`src/rtl/cpu_pkg.sv`:
```
// Shared fetch-stage types: address/instruction widths, fetch FSM states and
// the prefetch queue entry layout.
package cpu_pkg;

    localparam int unsigned PC_W    = 12;
    localparam int unsigned INSTR_W = 16;

    typedef enum logic [1:0] {
        Boot,
        Run,
        Flush
    } fetch_state_t;

    typedef struct packed {
        logic [INSTR_W-1:0] instr;
        logic [PC_W-1:0]    pc;
    } fetch_entry_t;

endpackage

```
`src/rtl/instr_fetch_queue_if.sv`:
```
// Program-memory read port, branch redirect and decode handshake of the fetch
// stage. The fetch unit drives through master; memory/decode sit on slave.
interface instr_fetch_queue_if #(
    parameter int unsigned DEPTH   = 4,
    parameter int unsigned PC_W    = 12,
    parameter int unsigned INSTR_W = 16
);
    localparam int unsigned LvlW = $clog2(DEPTH) + 1;

    logic [PC_W-1:0]    mem_addr;
    logic               mem_rd_en;
    logic [INSTR_W-1:0] mem_rdata;
    logic               redirect;
    logic [PC_W-1:0]    redirect_pc;
    logic               instr_valid;
    logic               instr_ready;
    logic [INSTR_W-1:0] instr;
    logic [PC_W-1:0]    instr_pc;
    logic [LvlW-1:0]    level;

    modport master (
        output mem_addr, mem_rd_en, instr_valid, instr, instr_pc, level,
        input  mem_rdata, redirect, redirect_pc, instr_ready
    );

    modport slave (
        input  mem_addr, mem_rd_en, instr_valid, instr, instr_pc, level,
        output mem_rdata, redirect, redirect_pc, instr_ready
    );

endinterface

```
`src/rtl/fetch_fifo.sv`:
```
// Prefetch FIFO of PC-tagged instructions. Flush wins over push and pop; the
// head is presented from registered storage with no push-to-head bypass.
module fetch_fifo
    import cpu_pkg::*;
#(
    parameter int unsigned DEPTH = 4,
    localparam int unsigned PtrW = (DEPTH > 1) ? $clog2(DEPTH) : 1,
    localparam int unsigned CntW = $clog2(DEPTH) + 1
) (
    input  logic            clk,
    input  logic            reset,
    input  logic            push_i,
    input  fetch_entry_t    push_data_i,
    input  logic            pop_i,
    input  logic            flush_i,
    output fetch_entry_t    head_o,
    output logic [CntW-1:0] count_o
);

    fetch_entry_t    mem_q [DEPTH];
    fetch_entry_t    mem_d [DEPTH];
    logic [PtrW-1:0] rd_ptr_q, rd_ptr_d;
    logic [PtrW-1:0] wr_ptr_q, wr_ptr_d;
    logic [CntW-1:0] count_q, count_d;
    logic            do_pop;

    function automatic logic [PtrW-1:0] ptr_inc(input logic [PtrW-1:0] p);
        return (p == PtrW'(DEPTH - 1)) ? '0 : p + PtrW'(1);
    endfunction

    always_comb begin
        mem_d    = mem_q;
        rd_ptr_d = rd_ptr_q;
        wr_ptr_d = wr_ptr_q;
        count_d  = count_q;
        do_pop   = pop_i && (count_q != '0);
        if (flush_i) begin
            rd_ptr_d = '0;
            wr_ptr_d = '0;
            count_d  = '0;
        end else begin
            if (push_i) begin
                mem_d[wr_ptr_q] = push_data_i;
                wr_ptr_d        = ptr_inc(wr_ptr_q);
            end
            if (do_pop) begin
                rd_ptr_d = ptr_inc(rd_ptr_q);
            end
            count_d = count_q + CntW'(push_i) - CntW'(do_pop);
        end
    end

    always_ff @(posedge clk or negedge reset) begin
        if (!reset) begin
            mem_q    <= '{default: '0};
            rd_ptr_q <= '0;
            wr_ptr_q <= '0;
            count_q  <= '0;
        end else begin
            mem_q    <= mem_d;
            rd_ptr_q <= rd_ptr_d;
            wr_ptr_q <= wr_ptr_d;
            count_q  <= count_d;
        end
    end

    assign head_o  = (count_q != '0) ? mem_q[rd_ptr_q] : '0;
    assign count_o = count_q;

    // The fetch credit scheme must never let a push land on a full queue.
    push_when_full_a: assert property (@(posedge clk) disable iff (!reset)
        !(push_i && !flush_i && (count_q == CntW'(DEPTH))));

endmodule

```
`src/rtl/instr_fetch_queue.sv`:
```
// Fetch stage: owns the fetch PC, issues one program-memory read per cycle
// while credit allows, and queues returned instructions for decode.
module instr_fetch_queue #(
    parameter int unsigned DEPTH   = 4,
    parameter int unsigned PC_W    = 12,
    parameter int unsigned INSTR_W = 16
) (
    input logic                 clk,
    input logic                 reset,
    instr_fetch_queue_if.master fq_io
);
    import cpu_pkg::*;

    localparam int unsigned CntW = $clog2(DEPTH) + 1;

    fetch_state_t    state_q, state_d;
    logic [PC_W-1:0] fetch_pc_q, fetch_pc_d;
    logic [PC_W-1:0] issued_pc_q, issued_pc_d;
    logic            pending_q, pending_d;
    logic            kill_q, kill_d;
    logic            issue, push, pop;
    logic [CntW-1:0] count;
    logic [CntW:0]   inflight;
    fetch_entry_t    push_entry, head;

    // Credit counts reads still in flight so a stalled consumer never overflows.
    assign inflight = {1'b0, count} + {{CntW{1'b0}}, pending_q};

    always_comb begin
        state_d     = state_q;
        fetch_pc_d  = fetch_pc_q;
        issued_pc_d = issued_pc_q;
        pending_d   = 1'b0;
        kill_d      = 1'b0;
        issue       = 1'b0;
        unique case (state_q)
            Boot:    state_d = Run;
            Run:     issue   = (inflight < (CntW + 1)'(DEPTH));
            Flush:   state_d = Run;
            default: state_d = Boot;
        endcase
        if (fq_io.redirect) begin
            state_d    = Flush;
            issue      = 1'b0;
            fetch_pc_d = fq_io.redirect_pc;
            kill_d     = 1'b1;
        end else if (issue) begin
            pending_d   = 1'b1;
            issued_pc_d = fetch_pc_q;
            fetch_pc_d  = fetch_pc_q + PC_W'(1);
        end
    end

    always_ff @(posedge clk or negedge reset) begin
        if (!reset) begin
            state_q     <= Boot;
            fetch_pc_q  <= '0;
            issued_pc_q <= '0;
            pending_q   <= 1'b0;
            kill_q      <= 1'b0;
        end else begin
            state_q     <= state_d;
            fetch_pc_q  <= fetch_pc_d;
            issued_pc_q <= issued_pc_d;
            pending_q   <= pending_d;
            kill_q      <= kill_d;
        end
    end

    // A response landing in the redirect cycle belongs to the abandoned path.
    assign push             = pending_q && !kill_q && !fq_io.redirect;
    assign pop              = fq_io.instr_valid && fq_io.instr_ready;
    assign push_entry.instr = fq_io.mem_rdata;
    assign push_entry.pc    = issued_pc_q;

    fetch_fifo #(
        .DEPTH (DEPTH)
    ) u_fifo (
        .clk         (clk),
        .reset       (reset),
        .push_i      (push),
        .push_data_i (push_entry),
        .pop_i       (pop),
        .flush_i     (fq_io.redirect),
        .head_o      (head),
        .count_o     (count)
    );

    assign fq_io.mem_rd_en   = issue;
    assign fq_io.mem_addr    = fetch_pc_q;
    assign fq_io.instr_valid = (count != '0);
    assign fq_io.instr       = INSTR_W'(head.instr);
    assign fq_io.instr_pc    = head.pc;
    assign fq_io.level       = count;

endmodule

```
`src/flat_wrapper.sv`:
```
// flat-port wrapper written by rule: the top's interface ports become plain ports
module instr_fetch_queue_flat import cpu_pkg::*;
#(
    parameter int unsigned DEPTH   = 4,
    parameter int unsigned PC_W    = 12,
    parameter int unsigned INSTR_W = 16
)
  (clk, reset, fq_io_mem_addr, fq_io_mem_rd_en, fq_io_instr_valid, fq_io_instr, fq_io_instr_pc, fq_io_level, fq_io_mem_rdata, fq_io_redirect, fq_io_redirect_pc, fq_io_instr_ready);
  instr_fetch_queue_if #(.DEPTH(DEPTH), .PC_W(PC_W), .INSTR_W(INSTR_W)) fq_io_i ();
  input logic clk;
  input logic reset;
  output wire logic [$bits(fq_io_i.mem_addr)-1:0] fq_io_mem_addr;
  output wire logic [$bits(fq_io_i.mem_rd_en)-1:0] fq_io_mem_rd_en;
  output wire logic [$bits(fq_io_i.instr_valid)-1:0] fq_io_instr_valid;
  output wire logic [$bits(fq_io_i.instr)-1:0] fq_io_instr;
  output wire logic [$bits(fq_io_i.instr_pc)-1:0] fq_io_instr_pc;
  output wire logic [$bits(fq_io_i.level)-1:0] fq_io_level;
  input wire logic [$bits(fq_io_i.mem_rdata)-1:0] fq_io_mem_rdata;
  input wire logic [$bits(fq_io_i.redirect)-1:0] fq_io_redirect;
  input wire logic [$bits(fq_io_i.redirect_pc)-1:0] fq_io_redirect_pc;
  input wire logic [$bits(fq_io_i.instr_ready)-1:0] fq_io_instr_ready;
  assign fq_io_mem_addr = fq_io_i.mem_addr;
  assign fq_io_mem_rd_en = fq_io_i.mem_rd_en;
  assign fq_io_instr_valid = fq_io_i.instr_valid;
  assign fq_io_instr = fq_io_i.instr;
  assign fq_io_instr_pc = fq_io_i.instr_pc;
  assign fq_io_level = fq_io_i.level;
  assign fq_io_i.mem_rdata = fq_io_mem_rdata;
  assign fq_io_i.redirect = fq_io_redirect;
  assign fq_io_i.redirect_pc = fq_io_redirect_pc;
  assign fq_io_i.instr_ready = fq_io_instr_ready;
  instr_fetch_queue #(.DEPTH(DEPTH), .PC_W(PC_W), .INSTR_W(INSTR_W)) u_core (.clk(clk), .reset(reset), .fq_io(fq_io_i));
endmodule
```
`config.mk`:
```
export PLATFORM = asap7
export DESIGN_NAME = instr_fetch_queue_flat
export DESIGN_NICKNAME = d
export VERILOG_FILES = /design/src/rtl/cpu_pkg.sv /design/src/rtl/instr_fetch_queue_if.sv /design/src/rtl/fetch_fifo.sv /design/src/rtl/instr_fetch_queue.sv /design/src/flat_wrapper.sv
export SDC_FILE = /design/constraint.sdc
export NUM_CORES = 1
export LEC_CHECK = 0
export BUFFER_PORTS_ARGS = -buffer_cell BUFx4_ASAP7_75t_R
export CAP_MARGIN = 20
export CELL_PAD_IN_SITES_DETAIL_PLACEMENT = 1
export CELL_PAD_IN_SITES_GLOBAL_PLACEMENT = 1
export CORE_ASPECT_RATIO = 1.75
export CORE_UTILIZATION = 35
export CORNER = TC
export CTS_CLUSTER_DIAMETER = 30
export DETAILED_ROUTE_END_ITERATION = 16
export GPL_ROUTABILITY_DRIVEN = 1
export PLACE_DENSITY_LB_ADDON = 0.12
export RECOVER_POWER = 100
export SLEW_MARGIN = 10
export SYNTH_ARGS = -nofsm -noshare
export SYNTH_HDL_FRONTEND = slang
export SYNTH_SLANG_ARGS = --single-unit
```
`constraint.sdc`:
```
# times in ps, capacitances in fF
create_clock -name clk -period 430 [get_ports clk]
set_input_delay 86 -clock clk [delete_from_list [all_inputs] [get_ports clk]]
set_output_delay 86 -clock clk [all_outputs]
set_load 1 [all_outputs]
```
==> metrics.md, run 1 <==
| Metric | Value |
|---|---|
| Final WS setup | 13.4 ps |
| Yosys cell types | 32 |
| Fmax | 2.40 GHz |
| Clk pin slew, worst setup/hold paths | 13 ps |
| Post-Synthesis Cells | 769 |
| Routed M3 length | 1380 um |
| # hold bufs at CTS | 0 |
| # nets final | 1007 |
| FF-to-FF Start | u_core.pending_q$_DFF_PN0_ |
| Worst Setup Path Type | register to primary output |
| Hold_sp | fq_io_redirect |
| Status | finished clean |
| Drt first-iter violations | 185 |
| Final Skew | 11.3 ps |
| Synthesis Warnings | 1 |
| Avg Cell Area, Syn | 0.146 um2 |
| First-pass GRT wire length | 3940 um |
| I/O Buffers | 76 |
| Vias post-DR | 7514 |
| Actual slew at the worst max-slew pin | 303 ps |
| Pin count of the biggest net entering global routing | 93 |
| Worst reg-to-reg setup slack | 63 ps |
| Worst-path cell with the longest stage delay | DFFASRHQNx1 |
| Minimum clock period | 417 ps |
| Remaining antenna violation count | 0 |
| Post-DP HPWL | 1620 um |
| Max Cap Viol | 0 |
| Core Area | 316 um2 |
| CP Launch Type | register |
| Reg2Reg Depth | 5 |
| Leakage power figure | 0.105 uW |
| Final Cell Area | 136 um2 |
| Seq cells post-synth | 147 |
| CP Max Fanout | 92 |
| CP Cell Sequence | BUFx12 > NAND2x1 > OA211x2 > OA21x2 > BUFx4 |
| CTS buffer count | 17 |
| Number of global-route vias before repair | 7192 |
| Placed Area | 129 um2 |
| Wirelength, routed | 2530 um |
| Commonest cells after routing, fill and taps aside | 147 x DFFASRHQNx1, 147 x TIEHIx1, 94 x NAND2x1 |
| Clock root cell | BUFx8 |
| WHS Path Cells | 1 |
| Final hold vios | 0 |
| Remaining DRCs | 0 |
| Die width | 15.5 um |
| Worst-Skew Late Latency | 83 ps |
| Tightest Hold Check Type | input pin to register |
| Initial core utilization | 0.354 |
| Critical Path AT | 331 ps |
| GRT Total Usage | 0.0793 |
| Rows | 87 |
| VDD IR-drop max | 3.70 mV |
| Critical R2R Capture | u_core.u_fifo.mem_q[106]$_DFFE_PN0P_ |
| Final GP Congestion | 0.519 |
| Via density | 6.47 |
| RSZ-0062 raised after global routing | no |
| # setup viols final | 0 |
| Clock Tree Buf Depth | 2 |
| Routed WL per cell | 2.18 um |
| Crit path from | u_core.u_fifo.rd_ptr_q[0]$_DFFE_PN0P_ |
| Die footprint | 398 um2 |
| IO Count | 77 |
| Max Used Layer | M5 |
| Die H | 25.7 um |
| Post-synthesis sequential area ratio | 0.498 |
| Area Growth Syn to Fin | 21.4% |
| Largest stage delay, worst path | 64 ps |
| DR pass1 iterations | 3 |
| Pre-CTS worst setup slack | 70.0 ps |
| WL M2 | 978 um |
| Max-slew violations | 0 |
| Crit path capture | fq_io_instr_pc[4] |
| Power density cells | 11700 mW/mm2 |
| H-tree levels | 4 |
| Slew headroom | 0.0532 |
| Setup TNS | 0 ps |
| Ant diodes | 0 |
| Final period util | 0.969 |
| Cell Area, Synth | 112 um2 |
| Crit end category | primary output |
| Layout cell share with drive strength beyond 1 | 0.345 |
| Wire length on M4 | 137 um |
| Global route overflow | 0 |
| Num Clock Sinks | 147 |
| CTS tree | done |
| WP data required | 344 ps |
worst min path at each step:
stage | end | slack [ps]
6_report | u_core.kill_q$_DFF_PN0_ | 30
4_1_cts | u_core.kill_q$_DFF_PN0_ | 27
2_1_floorplan | u_core.u_fifo.mem_q[29]$_DFFE_PN0P_ | 57
5_1_grt | u_core.u_fifo.mem_q[99]$_DFFE_PN0P_ | 28
3_5_place_dp | u_core.u_fifo.mem_q[29]$_DFFE_PN0P_ | 59
3_3_place_gp | u_core.u_fifo.mem_q[33]$_DFFE_PN0P_ | 58
sequential cells by signal (all words and copies together) (netlist names):
register / count
u_core.u_fifo.mem_q: 112
u_core.fq_io.mem_addr: 12
u_core.issued_pc_q: 12
u_core.u_fifo.count_o: 3
u_core.state_q: 2
u_core.u_fifo.rd_ptr_q: 2
u_core.u_fifo.wr_ptr_q: 2
u_core.kill_q: 1
u_core.pending_q: 1
critical path, delay by kind of cell, from the launching register on:
| kind | cells | cell delay, ps |
|---|---|---|
| buffers and inverters | 2 | 73 |
| AND/OR/NAND/NOR | 1 | 31 |
| flip-flops | 1 | 64 |
| AO/OA/AOI/OAI | 2 | 53 |
cells by family after synthesis:
group,share of synthesized area
buffers and inverters,0.0697
XOR/XNOR,0.0158
AND/OR/NAND/NOR,0.200
other,0.000391
flip-flops,0.498
AO/OA/AOI/OAI,0.215
adder cells (fa/ha/maj),0.00182
power breakdown:
part / internal, uW / switching (uW) / total (uW)
Sequential: 408 / 72.2 / 480
Combinational: 341 / 239 / 579
Clock: 357 / 180 / 537
Total: 1110 / 490 / 1600
layout make-up:
type	instances	area (um2)
clock buffer	28	7.30
clock inverter	4	0.321
fill	1953	180
inverter	79	3.46
multi-input combinational	487	48.1
sequential	147	55.7
tap	174	5.07
tie	147	6.43
timing repair buffer	95	9.43
Yosys cell counts, drive strengths merged:
master,count,area [um2]
DFFASRHQN,147,55.7
NAND2,95,8.31
INV,79,3.48
AO21,71,6.21
OA21,71,7.25
AND2,70,6.12
OA211,58,6.77
BUF,55,4.32
NOR2,34,2.97
AOI21,26,3.03
XNOR2,11,1.76
OR3,9,0.787
OR5,9,1.05
OR4,7,0.714
AND4,5,0.510
AND3,4,0.350
AND5,3,0.525
NOR3,3,0.612
OAI21,3,0.350
OR2,3,0.262
AO22,1,0.131
AO32,1,0.117
AOI211,1,0.175
FA,1,0.204
NAND3,1,0.160
TIEHI,1,0.0437
routing by layer:
layer / global-route usage / vias up
M1: - / 2815
M7: 0 / -
M3: 0.171 / 238
M5: 0.0176 / 0
M6: 0 / 0
M4: 0.0252 / 38
M2: 0.171 / 4423
stage by stage:
step / hold WS (ps) / power [uW] / cells / utilization
after floorplan: 56.8 / 886 / 915 / -
after global placement: 58.4 / 1070 / 1127 / 0.408
after detailed placement: 59.1 / 1070 / 1127 / 0.408
after CTS: 27.5 / 1610 / 1159 / 0.432
after global routing: 27.8 / 1660 / 1161 / 0.430
final: 30.0 / 1600 / 1161 / 0.430
repair_timing:
action,CTS,global route
setup buffers,0,2
endpoints found under the setup margin,0,26
resized for setup,0,5
Note: power is estimated with default switching activity, not from simulation.
==> run 2, diff against run 1 <==
--- a/config.mk
+++ b/config.mk
@@ -5,8 +5,7 @@
 export SDC_FILE = /design/constraint.sdc
 export NUM_CORES = 1
 export LEC_CHECK = 0
-export BUFFER_PORTS_ARGS = -buffer_cell BUFx4_ASAP7_75t_R
-export CAP_MARGIN = 20
+export BUFFER_PORTS_ARGS = -buffer_cell BUFx2_ASAP7_75t_R
 export CELL_PAD_IN_SITES_DETAIL_PLACEMENT = 1
 export CELL_PAD_IN_SITES_GLOBAL_PLACEMENT = 1
 export CORE_ASPECT_RATIO = 1.75
==> metrics.md, run 2 (same netlist as run 1, synthesis figures left out) <==
| Metric | Value |
|---|---|
| Status | finished with violations |
| Failing checks | slew limit |
| Rows | 87 (unchanged) |
| Tightest Hold Check Type | input pin to register |
| Pwr Total | 1550 uW (-3.2%) |
| CTS tree | done |
| Initial core utilization | 0.354 (unchanged) |
| Critical Path AT | 334 ps (+3 ps) |
| Worst-Skew Late Latency | 79 ps (-4 ps) |
| Final GP Congestion | 0.521 (+0.39%) |
| Final Cell Area | 133 um2 (-1.8%) |
| Remaining DRCs | 0 (unchanged) |
| Clock Tree Buf Depth | 2 (unchanged) |
| Num Clock Sinks | 147 (unchanged) |
| Biggest register | u_core.u_fifo.mem_q |
| Ant diodes | 0 (unchanged) |
| Number of global-route vias before repair | 7228 (+0.50%) |
| Final hold vios | 0 (unchanged) |
| Bufs and invs on worst path | 2 (unchanged) |
| CTS buffer count | 17 (unchanged) |
| GRT Total Usage | 0.0786 (-0.000715) |
| Minimum clock period | 420 ps (+3.44 ps) |
| Placed Area | 127 um2 (-1.8%) |
| Final period util | 0.977 (+0.00800) |
| Clock root cell | BUFx8 |
| # hold bufs at CTS | 0 (unchanged) |
| Drt first-iter violations | 180 (-2.7%) |
| Pin count of the biggest net entering global routing | 85 (-8.6%) |
| CTS resizes | 0 (unchanged) |
| Die width | 15.5 um (unchanged) |
| Power density cells | 11600 mW/mm2 (-1.4%) |
| Fmax | 2.38 GHz (-0.82%) |
| I/O Buffers | 76 (unchanged) |
| Die H | 25.7 um (unchanged) |
| Layout cell share with drive strength beyond 1 | 0.344 (-0.00168) |
| Worst path top cell family by delay | compound AO/OA/AOI/OAI gates |
| RSZ-0062 raised after global routing | no |
| Area Growth Syn to Fin | 19.2% |
| Worst-path cell with the longest stage delay | OA211x2 |
| Worst Setup Path Type | register to primary output |
| Max-slew violations | 75 (+75) |
| Post-DP HPWL | 1600 um (-0.82%) |
| Global route overflow | 0 (unchanged) |
| Crit end category | primary output |
| Core Area | 316 um2 (unchanged) |
| Setup TNS | 0 ps (unchanged) |
| Via density | 6.45 (-0.29%) |
| Slew headroom | -0.178 (-0.231) |
| Wirelength, routed | 2470 um (-2.5%) |
| Clk pin slew, worst setup/hold paths | 12 ps (about the same) |
| Final core occ | 0.423 (-0.00762) |
| # fillers | 1947 (-0.31%) |
| # nets final | 1006 (-0.099%) |
| WP data required | 344 ps (about the same) |
| Remaining antenna violation count | 0 (unchanged) |
| # setup viols final | 0 (unchanged) |
| Max Cap Viol | 0 (unchanged) |
| Leakage power figure | 0.101 uW (-4.6%) |
| CP Cell Sequence | BUFx8 > OA211x2 > OA21x2 > BUFx2 |
| H-tree levels | 4 (unchanged) |
| DR pass1 iterations | 3 (unchanged) |
| Largest stage delay, worst path | 63 ps (about the same) |
| Routed WL per cell | 2.13 um (-2.4%) |
| Final Skew | 5.91 ps (-5.43 ps) |
| Commonest cells after routing, fill and taps aside | 147 x DFFASRHQNx1, 147 x TIEHIx1, 95 x NAND2x1 |
| First-pass GRT wire length | 3930 um (-0.33%) |
| Vias post-DR | 7486 (-0.37%) |
| VDD IR-drop max | 4.16 mV (+12%) |
| CP Launch Type | register |
| Actual slew at the worst max-slew pin | 377 ps (+73.8 ps) |
| CP Max Fanout | 84 (-8.7%) |
| Die footprint | 398 um2 (unchanged) |
| Max reg flops | 112 (unchanged) |
| IO Count | 77 (unchanged) |
| Post-CTS Setup Repair Bufs | 0 (unchanged) |
run 2: changes by cell type in the layout (fill, tap and decap cells not counted), sizes merged:
cell  delta
BUF      -1
run 2: metal layers:
metal	track usage	part of all wire	routed length (um)
M2	0.170	0.40	986
M4	0.0215	0.050	123
M5	0.0207	0.019	46
M7	0	0	0
M3	0.169	0.53	1320
M6	0	0	0
run 2: cell type report:
cell class | instances | area [um2] | share of cell area
clock inverters | 4 | 0.292 | 0.00218
clock buffers | 28 | 7.36 | 0.0552
tie cells | 147 | 6.43 | 0.0482
inverters | 79 | 3.46 | 0.0259
multi-input cells | 487 | 48.1 | 0.360
flip-flops and latches | 147 | 55.7 | 0.418
well taps | 174 | 5.07 | 0.0380
repair buffers | 94 | 7.06 | 0.0529
run 2: final timing paths:
check / start / cells past startpoint / slack [ps] / endpoint
min: fq_io_redirect_pc[2] / 2 / 28 / u_core.fq_io.mem_addr[2]$_DFFE_PN0P_
min in group asynchronous: reset / 1 / 69 / u_core.u_fifo.mem_q[98]$_DFFE_PN0P_
min reg2reg: u_core.u_fifo.mem_q[30]$_DFFE_PN0P_ / 1 / 58 / u_core.u_fifo.mem_q[30]$_DFFE_PN0P_
max in group asynchronous: reset / 2 / 133 / u_core.u_fifo.mem_q[84]$_DFFE_PN0P_
max reg2reg: u_core.pending_q$_DFF_PN0_ / 5 / 58 / u_core.u_fifo.mem_q[80]$_DFFE_PN0P_
max: u_core.u_fifo.rd_ptr_q[0]$_DFFE_PN0P_ / 4 / 10 / fq_io_instr[14]
run 2: stage by stage:
step	std cells	worst slack, ps	hold WS (ps)
after detailed placement	1128	73.4	58.9
after global routing	1160	0.177	24.5
final	1160	9.92	27.9
after CTS	1160	8.01	24.2
after global placement	1128	76.1	58.3
after floorplan	915	87.6	56.8
run 2: power breakdown:
part           leakage (uW)  internal [uW]  switching, uW
clock network        0.0117            360            178
logic                0.0637            291            237
registers            0.0252            408           71.4
run 2: worst reg2reg max path, delay by kind of cell, from the launching register on:
family / cells / stage delay, ps
buf+inv: 2 / 125
simple gates: 2 / 123
flops: 1 / 87
compound gates: 1 / 17
